$ cat config.mk
export PLATFORM = ihp-sg13g2
export DESIGN_NAME = fetch_queue_unit_flat
export DESIGN_NICKNAME = d
export VERILOG_FILES = /design/src/rtl/fetch_queue_unit_if.sv /design/src/rtl/fetch_queue_unit.sv /design/src/flat_wrapper.sv
export SDC_FILE = /design/constraint.sdc
export NUM_CORES = 1
export LEC_CHECK = 0
export BUFFER_PORTS_ARGS = -buffer_cell sg13g2_buf_2
export CAP_MARGIN = 20
export CORE_ASPECT_RATIO = 1.4
export CORE_MARGIN = 25
export CORE_UTILIZATION = 50
export DETAILED_ROUTE_END_ITERATION = 10
export GPL_TIMING_DRIVEN = 0
export PLACE_DENSITY = 0.8
export SLEW_MARGIN = 20
export SYNTH_ARGS = -nofsm -noshare
export SYNTH_HDL_FRONTEND = slang
export SYNTH_SLANG_ARGS = --single-unit
export TNS_END_PERCENT = 100
$ cat constraint.sdc
create_clock -name clk -period 1.2 [get_ports clk]
set_clock_uncertainty 0.05 [all_clocks]
set_input_delay 0.24 -clock clk [delete_from_list [all_inputs] [get_ports clk]]
set_output_delay 0.24 -clock clk [all_outputs]
set_load 0.05 [all_outputs]
$ cat src/rtl/fetch_queue_unit_if.sv
// Bundle of the fetch unit's memory-port, redirect and decode-side signals.
// The master modport is the fetch unit's view; the slave modport is its environment.
interface fetch_queue_unit_if #(
    parameter int width = 32
);
    logic             imem_read;
    logic [width-1:0] imem_address;
    logic             imem_resp;
    logic [width-1:0] imem_rdata;
    logic             redirect;
    logic [width-1:0] redirect_pc;
    logic             deq;
    logic             valid;
    logic [width-1:0] instruction;
    logic [width-1:0] pc;

    modport master (
        output imem_read, imem_address, valid, instruction, pc,
        input  imem_resp, imem_rdata, redirect, redirect_pc, deq
    );

    modport slave (
        input  imem_read, imem_address, valid, instruction, pc,
        output imem_resp, imem_rdata, redirect, redirect_pc, deq
    );
endinterface

$ cat src/rtl/fetch_queue_unit.sv
// Sequential (predict-not-taken) instruction fetcher with a single outstanding
// memory read, a circular {instruction, pc} queue and redirect-driven flushing.
module fetch_queue_unit #(
    parameter int               width    = 32,
    parameter int               DEPTH    = 4,
    parameter logic [width-1:0] RESET_PC = 32'h00000060
) (
    input logic                clk,
    input logic                rst,
    fetch_queue_unit_if.master bus
);
    localparam int AW = (DEPTH > 1) ? $clog2(DEPTH) : 1;
    localparam int CW = $clog2(DEPTH) + 1;
    localparam logic [CW-1:0] FULL = CW'(DEPTH);

    // DISCARD waits out the response of a read that a redirect made stale.
    typedef enum logic [1:0] {IDLE, REQ, DISCARD} state_t;

    state_t           r_state;
    state_t           w_stateNext;
    logic [width-1:0] r_fetchPc;
    logic [width-1:0] w_fetchPcNext;
    logic [CW-1:0]    r_count;
    logic [CW-1:0]    w_countNext;
    logic [AW-1:0]    r_head;
    logic [AW-1:0]    r_tail;
    logic [width-1:0] r_instrMem [DEPTH];
    logic [width-1:0] r_pcMem    [DEPTH];
    logic             w_enq;
    logic             w_deq;

    assign w_enq = (r_state == REQ) && bus.imem_resp && !bus.redirect;
    assign w_deq = bus.deq && (r_count != '0) && !bus.redirect;

    always_comb begin
        w_countNext = r_count;
        if (w_enq && !w_deq) begin
            w_countNext = r_count + CW'(1);
        end else if (!w_enq && w_deq) begin
            w_countNext = r_count - CW'(1);
        end
    end

    always_comb begin
        w_stateNext   = r_state;
        w_fetchPcNext = r_fetchPc;
        if (bus.redirect) begin
            w_fetchPcNext = bus.redirect_pc;
        end else if (w_enq) begin
            w_fetchPcNext = r_fetchPc + width'(4);
        end
        unique case (r_state)
            IDLE: begin
                if (!bus.redirect && (r_count < FULL)) w_stateNext = REQ;
            end
            REQ: begin
                // A response coinciding with a redirect closes the read, so no DISCARD.
                if (bus.redirect) begin
                    w_stateNext = bus.imem_resp ? IDLE : DISCARD;
                end else if (bus.imem_resp) begin
                    w_stateNext = (w_countNext < FULL) ? REQ : IDLE;
                end
            end
            DISCARD: begin
                if (bus.imem_resp) w_stateNext = IDLE;
            end
            default: w_stateNext = IDLE;
        endcase
    end

    always_ff @(posedge clk) begin
        if (rst) begin
            r_state   <= IDLE;
            r_fetchPc <= RESET_PC;
            r_count   <= '0;
            r_head    <= '0;
            r_tail    <= '0;
            for (int i = 0; i < DEPTH; i++) begin
                r_instrMem[i] <= '0;
                r_pcMem[i]    <= '0;
            end
        end else begin
            r_state   <= w_stateNext;
            r_fetchPc <= w_fetchPcNext;
            if (bus.redirect) begin
                r_count <= '0;
                r_head  <= '0;
                r_tail  <= '0;
            end else begin
                r_count <= w_countNext;
                if (w_enq) begin
                    r_instrMem[r_tail] <= bus.imem_rdata;
                    r_pcMem[r_tail]    <= r_fetchPc;
                    r_tail             <= r_tail + AW'(1);
                end
                if (w_deq) begin
                    r_head <= r_head + AW'(1);
                end
            end
        end
    end

    assign bus.imem_read    = (r_state == REQ);
    assign bus.imem_address = r_fetchPc;
    assign bus.valid        = (r_count != '0);
    assign bus.instruction  = r_instrMem[r_head];
    assign bus.pc           = r_pcMem[r_head];
endmodule

$ cat src/flat_wrapper.sv
// flat-port wrapper written by rule: the top's interface ports become plain ports
module fetch_queue_unit_flat 
#(
    parameter int               width    = 32,
    parameter int               DEPTH    = 4,
    parameter logic [width-1:0] RESET_PC = 32'h00000060
)
  (clk, rst, bus_imem_read, bus_imem_address, bus_valid, bus_instruction, bus_pc, bus_imem_resp, bus_imem_rdata, bus_redirect, bus_redirect_pc, bus_deq);
  fetch_queue_unit_if #(.width(width)) bus_i ();
  input logic clk;
  input logic rst;
  output wire logic [$bits(bus_i.imem_read)-1:0] bus_imem_read;
  output wire logic [$bits(bus_i.imem_address)-1:0] bus_imem_address;
  output wire logic [$bits(bus_i.valid)-1:0] bus_valid;
  output wire logic [$bits(bus_i.instruction)-1:0] bus_instruction;
  output wire logic [$bits(bus_i.pc)-1:0] bus_pc;
  input wire logic [$bits(bus_i.imem_resp)-1:0] bus_imem_resp;
  input wire logic [$bits(bus_i.imem_rdata)-1:0] bus_imem_rdata;
  input wire logic [$bits(bus_i.redirect)-1:0] bus_redirect;
  input wire logic [$bits(bus_i.redirect_pc)-1:0] bus_redirect_pc;
  input wire logic [$bits(bus_i.deq)-1:0] bus_deq;
  assign bus_imem_read = bus_i.imem_read;
  assign bus_imem_address = bus_i.imem_address;
  assign bus_valid = bus_i.valid;
  assign bus_instruction = bus_i.instruction;
  assign bus_pc = bus_i.pc;
  assign bus_i.imem_resp = bus_imem_resp;
  assign bus_i.imem_rdata = bus_imem_rdata;
  assign bus_i.redirect = bus_redirect;
  assign bus_i.redirect_pc = bus_redirect_pc;
  assign bus_i.deq = bus_deq;
  fetch_queue_unit #(.width(width), .DEPTH(DEPTH), .RESET_PC(RESET_PC)) u_core (.clk(clk), .rst(rst), .bus(bus_i));
endmodule
==> results.sh, run 1 <==
export IMPL_ant_nets=0
export IMPL_drt_pass1_iter_count=5
export IMPL_min_path_cells=3
export IMPL_drt_total_wl_mm=91.7
export IMPL_fp_dieH_um=319
export IMPL_place_port_buffers=166
export IMPL_maxCapViolCount=0
export IMPL_combinationalPowerShare_pct=6.7
export IMPL_synth_flop_cell="dfrbpq_1"
export IMPL_relSlewSlack_pct=85.7
export IMPL_period_share_pct=142
export IMPL_cp_max_fo=8
export IMPL_rsz0062_at_grt="true"
export IMPL_reg2reg_slack_ns=-0.50
export IMPL_required_ns=1.30
export IMPL_grt_usage_pct=13.1
export IMPL_antenna_cells_inserted=0
export IMPL_coreArea_um2=50700
export IMPL_yosysTopAreaCellShare_pct=56.7
export IMPL_clkTransAtPathRegs_ns=0.03
export IMPL_antenna_found_initial=0
export IMPL_drc=0
export IMPL_grt_overflow=0
export IMPL_switchingPower_mw=4.20
export IMPL_synth_cells=1381
export IMPL_syn_area_um2=25800
export IMPL_reg2regPathDepth=13
export IMPL_metal4_usage_pct=3.04
export IMPL_r2r_end="u_core.r_pcMem[0][25]"
export IMPL_drv_fanout=0
export IMPL_cts_tree="built"
export IMPL_clk_path_buf_depth=3
export IMPL_wl_metal2_mm=45.1
export IMPL_slew_viol_final=0
export IMPL_synth_common_cells="dfrbpq_1 (299), nand2_1 (275), inv_1 (145), o21ai_1 (140), a22oi_1 (128)"
export IMPL_crit_start="u_core.r_state[1]"
export IMPL_routabilityCongestion=0.523
export IMPL_syn2layout_area_growth_pct=57.8
export IMPL_wl_metal4_mm=14.8
export IMPL_die_w_um=242
export IMPL_yosysTopAreaCell="dfrbpq_1"
export IMPL_drive_above_1_share_pct=31.9
export IMPL_cp_end_kind="flip-flop"
export IMPL_holdCritPathClass="in2reg"
export IMPL_ys_seq_area_share_pct=56.7
export IMPL_failed_checks="negative setup slack"
export IMPL_yosysMostFrequentCell="dfrbpq_1"
export IMPL_setup_viol=355
export IMPL_grtUsagemetal3_pct=16.5
export IMPL_postLayoutCoreUtil_pct=80.5
export IMPL_hold_violations=0
export IMPL_finalNetCount=2215
export IMPL_fin_area_um2=40800
export IMPL_io_pins=167
export IMPL_power_density_nw_per_um2=588
export IMPL_worst_slack_ns=-0.499
export IMPL_finalSetupTns_ns=-110.37
export IMPL_dp_hpwl_mm=51.0
export IMPL_insertion_delay_ns=0.32
export IMPL_drt_iter0_markers=1722
export IMPL_wl_metal3_mm=31.3
export IMPL_p_int_mw=19.8
export IMPL_gr_usage_metal2_pct=35.0
export IMPL_vias_per_cell=7.01
export IMPL_cp_arrival_ns=1.80
export IMPL_vias=15000
export IMPL_reg2reg_from="u_core.r_state[1]"
export IMPL_ir_drop_mv=8.81
export IMPL_worstSetupEndpoint="u_core.r_pcMem[0][25]"
export IMPL_grt_busiest_layer="Metal2"
export IMPL_cts_hold_buf=0
export IMPL_cts_sinks=299
export IMPL_grt_start_max_net_pins=9
export IMPL_ys_warn_count=1
export IMPL_synthTopCellsByArea="dfrbpq_1 (57%), mux4_1 (9.4%), nand2_1 (7.7%)"
export IMPL_yosys_cell_types_count=36
export IMPL_post_dp_cell_area_um2=30700
export IMPL_cts_buffers=47
export IMPL_power_frac_clock_pct=36.1
export IMPL_start_util_pct=51.0
export IMPL_worst_pin_slew_ns=0.358
export IMPL_root_buffer="buf_8"
export IMPL_rows=70
export IMPL_n_tap_cell=0
export IMPL_fmax_ghz=0.589
export IMPL_synth_seq_cells=299
export IMPL_grt_pass1_wl_mm=113
export IMPL_cp_start_kind="flip-flop"
export IMPL_htreeDepth=3
export IMPL_grt_pass1_vias=13600
export IMPL_status="finished, violations left"
export IMPL_criticalPathCategory="reg2reg"
export IMPL_switching_share_pct=17.5
export IMPL_pwr_share_seq_pct=57.2
export IMPL_wl_per_cell_um=42.7
export IMPL_synth_area_per_cell_um2=18.7
export IMPL_die_area_um2=77300
export IMPL_total_leakage_power_nw=1130
export IMPL_layout_min_cycle_time_ns=1.70
## placed cells by master (no fill, tap or decap), drive strengths merged
master	n
buf	600
tiehi	299
dfrbpq	299
nand2	276
inv	146
o21ai	140
a22oi	128
mux4	64
nor2	39
nor3	28
a21oi	21
nand3	15
nor4	15
mux2	10
xnor2	8
or2	8
nand4	7
a221oi	7
nor2b	7
nand2b	6
and4	5
and2	5
and3	4
xor2	3
or3	3
or4	3
a21o	1
## registers in the layout, summed over array words and instances, names as in the netlist, named ones only
signal                   count
u_core.r_head                2
u_core.bus.imem_address     32
u_core.r_count               3
u_core.r_pcMem             128
u_core.r_instrMem          128
u_core.r_state               2
u_core.r_tail                2
## power by group through the flow
stage	clock (mW)	combinational [mW]	sequential (mW)
3_5_place_dp	0	1.13	13.8
5_1_grt	8.94	1.68	13.7
2_1_floorplan	0	0.576	13.9
3_3_place_gp	0	1.06	13.8
4_1_cts	8.44	1.33	13.7
6_report	8.65	1.61	13.7
## worst min-delay path by stage
stage	slack, ns	from	end
after floorplan	0.22	u_core.r_instrMem[0][0]	u_core.r_instrMem[0][0]
after global placement	0.23	u_core.r_instrMem[2][23]	u_core.r_instrMem[2][23]
after detailed placement	0.24	u_core.r_instrMem[0][24]	u_core.r_instrMem[0][24]
after CTS	0.03	bus_redirect_pc[2]	u_core.bus.imem_address[2]
after global routing	-0.002	bus_redirect_pc[27]	u_core.bus.imem_address[27]
final	0.05	bus_redirect_pc[27]	u_core.bus.imem_address[27]
## metrics by stage
stage                     total power, mW  hold slack, ns  cells  setup slack [ns]
final                                24.0          0.0502   2147            -0.499
after CTS                            23.5          0.0338   2102            -0.336
after floorplan                      14.5           0.222   1679            -0.144
after global routing                 24.3        -0.00166   2147            -0.554
after detailed placement             14.9           0.236   1951            -0.922
after global placement               14.9           0.230   1845            -0.442
## logic make-up after synthesis
family | share of synthesized area (%)
AOI/OAI and AO/OA | 11.5
xor gates and xnor gates | 0.618
and+or+nand+nor | 13.3
muxes | 10.1
buffers and inverters | 7.73
DFF | 56.7
other | 0.0281
## layer usage
layer / part of all wire, % / vias to the layer above
Metal1: - / 6277
Metal2: 49 / 7285
Metal3: 34 / 1424
Metal4: 16 / 61
Metal5: 0.45 / -
## critical path, cell delays in order, from the launching register on
cell and delay, ns:
dfrbpq_1 0.19, nand2b_2 0.15, buf_8 0.11, inv_8 0.04, nand2_2 0.08, buf_2 0.11, nor4_2 0.14, buf_2 0.18
buf_16 0.12, buf_16 0.08, buf_16 0.07, buf_16 0.07, nand2_2 0.04, o21ai_1 0.09
## timing repair
item / CTS / global route
endpoints found under the hold margin: 0 / 0
cloned: 0 / 0
pin swaps: 73 / 216
resized for setup: 509 / 344
setup buffers: 109 / 86
endpoints found under the setup margin: 354 / 361
## cell type report
type	instances	area (um^2)
Sequential cell	299	14700
Fill cell	1549	9900
Multi-Input combinational cell	803	9870
Timing Repair Buffer	437	8540
Buffer	113	2630
Tie cell	299	2170
Clock buffer	50	2070
Inverter	146	807
No activity file was read; power rests on OpenSTA's default activity.
==> run 2, diff against run 1 <==
- CAP_MARGIN: 20 -> 10
- RECOVER_POWER: default -> 100
==> run 2 against run 1 <==
Effect of this change:
- the run still ends with negative setup slack unresolved
- sequential power about the same
- via count fell by 0.36%
- combinational power about the same
- sequential share of layout area grew 0.054 points
==> results.sh, run 2 (synthesis gave the netlist of run 1 again) <==
export IMPL_worst_slack_ns=-0.478
export IMPL_clkTransAtPathRegs_ns=0.03
export IMPL_grt_busiest_layer="Metal2"
export IMPL_layout_commonest_cell="tiehi"
export IMPL_fmax_ghz=0.596
export IMPL_reg2reg_slack_ns=-0.48
export IMPL_die_area_um2=77300
export IMPL_ir_drop_mv=8.80
export IMPL_routabilityCongestion=0.523
export IMPL_grt_usage_pct=13.1
export IMPL_syn2layout_area_growth_pct=57.5
export IMPL_fp_dieH_um=319
export IMPL_insertion_delay_ns=0.32
export IMPL_worst_pin_slew_ns=0.366
export IMPL_relSlewSlack_pct=85.4
export IMPL_maxCapViolCount=0
export IMPL_io_pins=167
export IMPL_ant_nets=0
export IMPL_cp_max_fo=8
export IMPL_vias=15000
export IMPL_total_leakage_power_nw=1130
export IMPL_holdCritPathClass="in2reg"
export IMPL_htreeDepth=3
export IMPL_status="finished, violations left"
export IMPL_place_port_buffers=166
export IMPL_cp_arrival_ns=1.78
export IMPL_root_buffer="buf_8"
export IMPL_n_tap_cell=0
export IMPL_cp_buffers_inverters=8
export IMPL_postLayoutCoreUtil_pct=80.3
export IMPL_failed_checks="negative setup slack"
export IMPL_finalNonFillerCells=2147
export IMPL_grtUsagemetal3_pct=16.5
export IMPL_drc=0
export IMPL_rsz0062_at_grt="true"
export IMPL_drt_iter0_markers=1826
export IMPL_vias_per_cell=6.98
export IMPL_cp_slowest_stage_delay_ns=0.18
export IMPL_metal4_usage_pct=3.04
export IMPL_finalNetCount=2215
export IMPL_post_dp_cell_area_um2=30700
export IMPL_crit_chain="nand2b_2 -> buf_8 -> inv_8 -> nand2_2 -> buf_2 -> nor4_2 -> buf_2 -> buf_16 -> buf_16 -> buf_16 -> buf_16 -> nand2_2 -> o21ai_1"
export IMPL_start_util_pct=51.0
export IMPL_setup_viol=364
export IMPL_critPathTopFamily="buffers and inverters"
export IMPL_crit_top_cell="buf_16"
export IMPL_cts_sinks=299
export IMPL_finalSetupTns_ns=-109.24
export IMPL_layout_common_cells="tiehi (299), dfrbpq_1 (272), nand2_1 (168), buf_16 (159), inv_1 (145)"
export IMPL_grt_pass1_vias=13600
export IMPL_die_w_um=242
export IMPL_cpMaxStageDelayCell="dfrbpq_1"
export IMPL_coreArea_um2=50700
export IMPL_grt_overflow=0
export IMPL_whs_ns=0.0523
export IMPL_required_ns=1.30
export IMPL_grt_start_max_net_pins=9
export IMPL_clk_path_buf_depth=3
export IMPL_cts_tree="built"
export IMPL_power_mw=23.9
export IMPL_layout_min_cycle_time_ns=1.68
export IMPL_antenna_found_initial=0
export IMPL_cp_start_kind="flip-flop"
export IMPL_power_density_nw_per_um2=588
export IMPL_hold_violations=0
export IMPL_rows=70
export IMPL_period_share_pct=140
export IMPL_place_inst=1951
export IMPL_slew_viol_final=0
export IMPL_dp_slack_ns=-0.922
export IMPL_criticalPathCategory="reg2reg"
export IMPL_cts_hold_buf=0
export IMPL_cp_end_kind="flip-flop"
export IMPL_drv_fanout=0
export IMPL_fin_area_um2=40700
export IMPL_dp_hpwl_mm=51.0
export IMPL_gr_usage_metal2_pct=35.0
export IMPL_drive_above_1_share_pct=30.6
export IMPL_drt_pass1_iter_count=5
export IMPL_antenna_cells_inserted=0
export IMPL_drt_total_wl_mm=91.6
export IMPL_cts_buffers=47
export IMPL_wl_per_cell_um=42.7
export IMPL_grt_pass1_wl_mm=113
run 2: changes by cell type in the layout (fill, tap and decap cells not counted):
| cell | before | now |
|---|---|---|
| buf_2 | 143 | 119 |
| buf_4 | 63 | 62 |
| dfrbpq_2 | 29 | 27 |
| buf_1 | 106 | 132 |
| dfrbpq_1 | 270 | 272 |
| buf_8 | 129 | 128 |
run 2: area by class of cell:
cell class / instances / area (um^2)
tie cells: 299 / 2170
plain buffers: 113 / 2630
multi-input cells: 803 / 9870
fillers: 1566 / 9970
repair buffers: 437 / 8470
clock buffers: 50 / 2070
flip-flops and latches: 299 / 14700
inverters: 146 / 807
run 2: repair_timing:
action,4_1_cts,5_1_grt
resized for setup,509,344
pin swaps,73,216
endpoints found under the setup margin,354,361
setup buffers,109,86
run 2: report_power, final:
| part | internal [mW] | switching (mW) |
|---|---|---|
| sequential | 13.6 | 0.0703 |
| combinational | 0.609 | 0.982 |
| clock | 5.50 | 3.13 |
run 2: tightest hold or removal path: cells and delay by family:
kind	cells	cell delay [ns]
AOI/OAI and AO/OA	1	0.05
buffers and inverters	1	0.06
and+or+nand+nor	1	0.04
run 2: path summary, 6_finish.rpt:
path,start,end,cells after the start
min,bus_redirect_pc[27],u_core.bus.imem_address[27],3
max,u_core.r_state[1],u_core.r_pcMem[0][25],13
min reg2reg,u_core.r_pcMem[2][28],u_core.r_pcMem[2][28],2
max reg2reg,u_core.r_state[1],u_core.r_pcMem[0][25],13
run 2: routing by layer:
metal	wire length (um)	up-vias
Metal1	-	6282
Metal2	45200	7209
Metal3	31500	1451
Metal4	14700	51
Metal5	233	-
==> run 3, diff against run 2 <==
- ABC_AREA: default -> 1
==> run 3 against run 2 <==
Effect of this change:
- the flow still finishes with violations (negative setup slack)
- combinational power increased by 8%
- wire length decreased by 11%
- sequential cell count unchanged
- synthesized cell count increased by 19%
- global-route usage decreased by 1.4 points
- count of clock-buffer cells in the layout unchanged
- utilization decreased by 0.90 points
- non-clock buffer count decreased by 31
- total power increased by 0.68%
- largest cell class unchanged
==> results.sh, run 3 <==
export IMPL_clkTransAtPathRegs_ns=0.03
export IMPL_drive_above_1_share_pct=30.3
export IMPL_dp_hpwl_mm=52.2
export IMPL_clk_path_buf_depth=3
export IMPL_insertion_delay_ns=0.32
export IMPL_criticalPathCategory="reg2reg"
export IMPL_whs_ns=0.0758
export IMPL_grt_overflow=0
export IMPL_nFillCells=1725
export IMPL_ant_nets=0
export IMPL_cp_start_kind="flip-flop"
export IMPL_reg2reg_slack_ns=-1.10
export IMPL_rsz0062_at_grt="true"
export IMPL_rows=70
export IMPL_layout_commonest_cell="nand2_1"
export IMPL_synth_common_cells="nand2_1 (493), dfrbpq_1 (299), o21ai_1 (284), a21oi_1 (162), buf_1 (120)"
export IMPL_drt_pass1_iter_count=7
export IMPL_synthTopCellsByArea="dfrbpq_1 (57%), nand2_1 (14%), o21ai_1 (10%)"
export IMPL_fp_dieH_um=318
export IMPL_grt_pass1_wl_mm=104
export IMPL_place_inst=2221
export IMPL_antenna_found_initial=0
export IMPL_min_path_cells=3
export IMPL_worst_pin_slew_ns=0.307
export IMPL_coreArea_um2=50500
export IMPL_die_area_um2=76800
export IMPL_start_util_pct=50.8
export IMPL_failed_checks="negative setup slack"
export IMPL_reg2regPathDepth=17
export IMPL_place_port_buffers=164
export IMPL_cp_max_fo=3
export IMPL_seq_area_um2=14700
export IMPL_finalNonFillerCells=2381
export IMPL_grt_pass1_vias=14100
export IMPL_ir_drop_mv=28.7
export IMPL_grt_start_max_net_pins=9
export IMPL_drc=0
export IMPL_yosysTopAreaCellShare_pct=57.1
export IMPL_post_dp_cell_area_um2=31300
export IMPL_drt_total_wl_mm=82.0
export IMPL_fmax_ghz=0.435
export IMPL_relSlewSlack_pct=87.8
export IMPL_maxCapViolCount=0
export IMPL_wl_per_cell_um=34.4
export IMPL_cts_tree="built"
export IMPL_layout_common_cells="nand2_1 (340), tiehi (299), dfrbpq_1 (290), o21ai_1 (284), nand2_2 (156)"
export IMPL_routabilityCongestion=0.518
export IMPL_drv_fanout=0
export IMPL_power_mw=24.1
export IMPL_yosysMostFrequentCell="nand2_1"
export IMPL_htreeDepth=3
export IMPL_synth_cells=1638
export IMPL_required_ns=1.34
export IMPL_slew_viol_final=0
export IMPL_cts_sinks=299
export IMPL_total_leakage_power_nw=1110
export IMPL_multi_input_area_um2=10600
export IMPL_antenna_cells_inserted=0
export IMPL_yosys_cell_types_count=28
export IMPL_drt_iter0_markers=1227
export IMPL_vias=15400
export IMPL_ys_warn_count=1
export IMPL_synth_area_per_cell_um2=15.7
export IMPL_setup_viol=364
export IMPL_period_share_pct=192
export IMPL_ys_seq_area_share_pct=57.1
export IMPL_die_w_um=241
export IMPL_status="finished, violations left"
export IMPL_fin_area_um2=40200
export IMPL_cp_end_kind="flip-flop"
export IMPL_n_tap_cell=0
export IMPL_vias_per_cell=6.45
export IMPL_synth_flop_cell="dfrbpq_1"
export IMPL_holdCritPathClass="in2reg"
export IMPL_layout_min_cycle_time_ns=2.30
export IMPL_yosysTopAreaCell="dfrbpq_1"
export IMPL_hold_violations=0
export IMPL_io_pins=167
export IMPL_worst_slack_ns=-1.10
export IMPL_syn_area_um2=25700
export IMPL_root_buffer="buf_8"
export IMPL_synth_seq_cells=299
export IMPL_cts_buffers=47
export IMPL_finalNetCount=2449
export IMPL_dp_slack_ns=-1.30
export IMPL_cp_arrival_ns=2.44
export IMPL_grt_usage_pct=11.7
export IMPL_power_density_nw_per_um2=600
export IMPL_syn2layout_area_growth_pct=56.4
run 3: what timing repair did:
item,4_1_cts,5_1_grt
setup buffers,65,62
endpoints found under the setup margin,358,360
endpoints found under the hold margin,0,1
pin swaps,34,87
resized for setup,263,526
hold buffers,0,1
run 3: metrics by stage:
stage | utilization (%) | TNS, ns
floorplan | - | -18.48
global placement | 60.1 | -92.86
detailed placement | 61.9 | -301.26
CTS | 70.4 | -123.86
global route | 79.4 | -144.26
finish | 79.4 | -117.65
run 3: cell type report:
class	count	area share, %
Sequential cell	299	36.5
Inverter	85	1.27
Multi-Input combinational cell	1129	26.4
Clock buffer	50	5.16
Buffer	121	7.16
Timing Repair Buffer	398	18.1
Tie cell	299	5.40
run 3: cells by family (layout without fill, tap and decap cells):
family,Yosys count,in the layout,synth area share (%)
flip-flops,299,299,57.1
AND/OR/NAND/NOR,587,587,17.3
XOR/XNOR,8,8,0.452
buffers and inverters,209,654,5.43
other,1,299,0.0283
AO/OA/AOI/OAI,534,534,19.7
run 3: where the power goes:
group          internal (mW)  switching, mW
Sequential              13.7          0.115
Combinational          0.665           1.05
Clock                   5.50           3.05
run 3: worst paths after layout:
path	start	endpoint
max	u_core.bus.imem_address[4]	u_core.bus.imem_address[31]
min	bus_imem_rdata[11]	u_core.r_instrMem[3][11]
max reg2reg	u_core.bus.imem_address[4]	u_core.bus.imem_address[31]
min reg2reg	u_core.r_pcMem[0][22]	u_core.r_pcMem[0][22]
run 3: worst max-delay path, cell delays in order, from the launching register on:
cell and delay (ns):
dfrbpq_2 0.19, nand2_2 0.06, nor2_2 0.06, nand4_1 0.17, nor3_2 0.14, nand4_1 0.18, nor3_2 0.13, nand4_1 0.13
buf_4 0.11, nor3_2 0.09, nand4_1 0.11, buf_4 0.12, buf_8 0.08, nor4_2 0.16, buf_1 0.12, nand4_1 0.11
nand3_1 0.08, a21oi_1 0.07
run 3: layer usage:
layer	share of wire, %	routed length, um	track usage [%]
Metal3	38	31100	16.7
Metal4	12	9680	1.81
Metal5	0.12	97	0
Metal2	50	41100	29.9
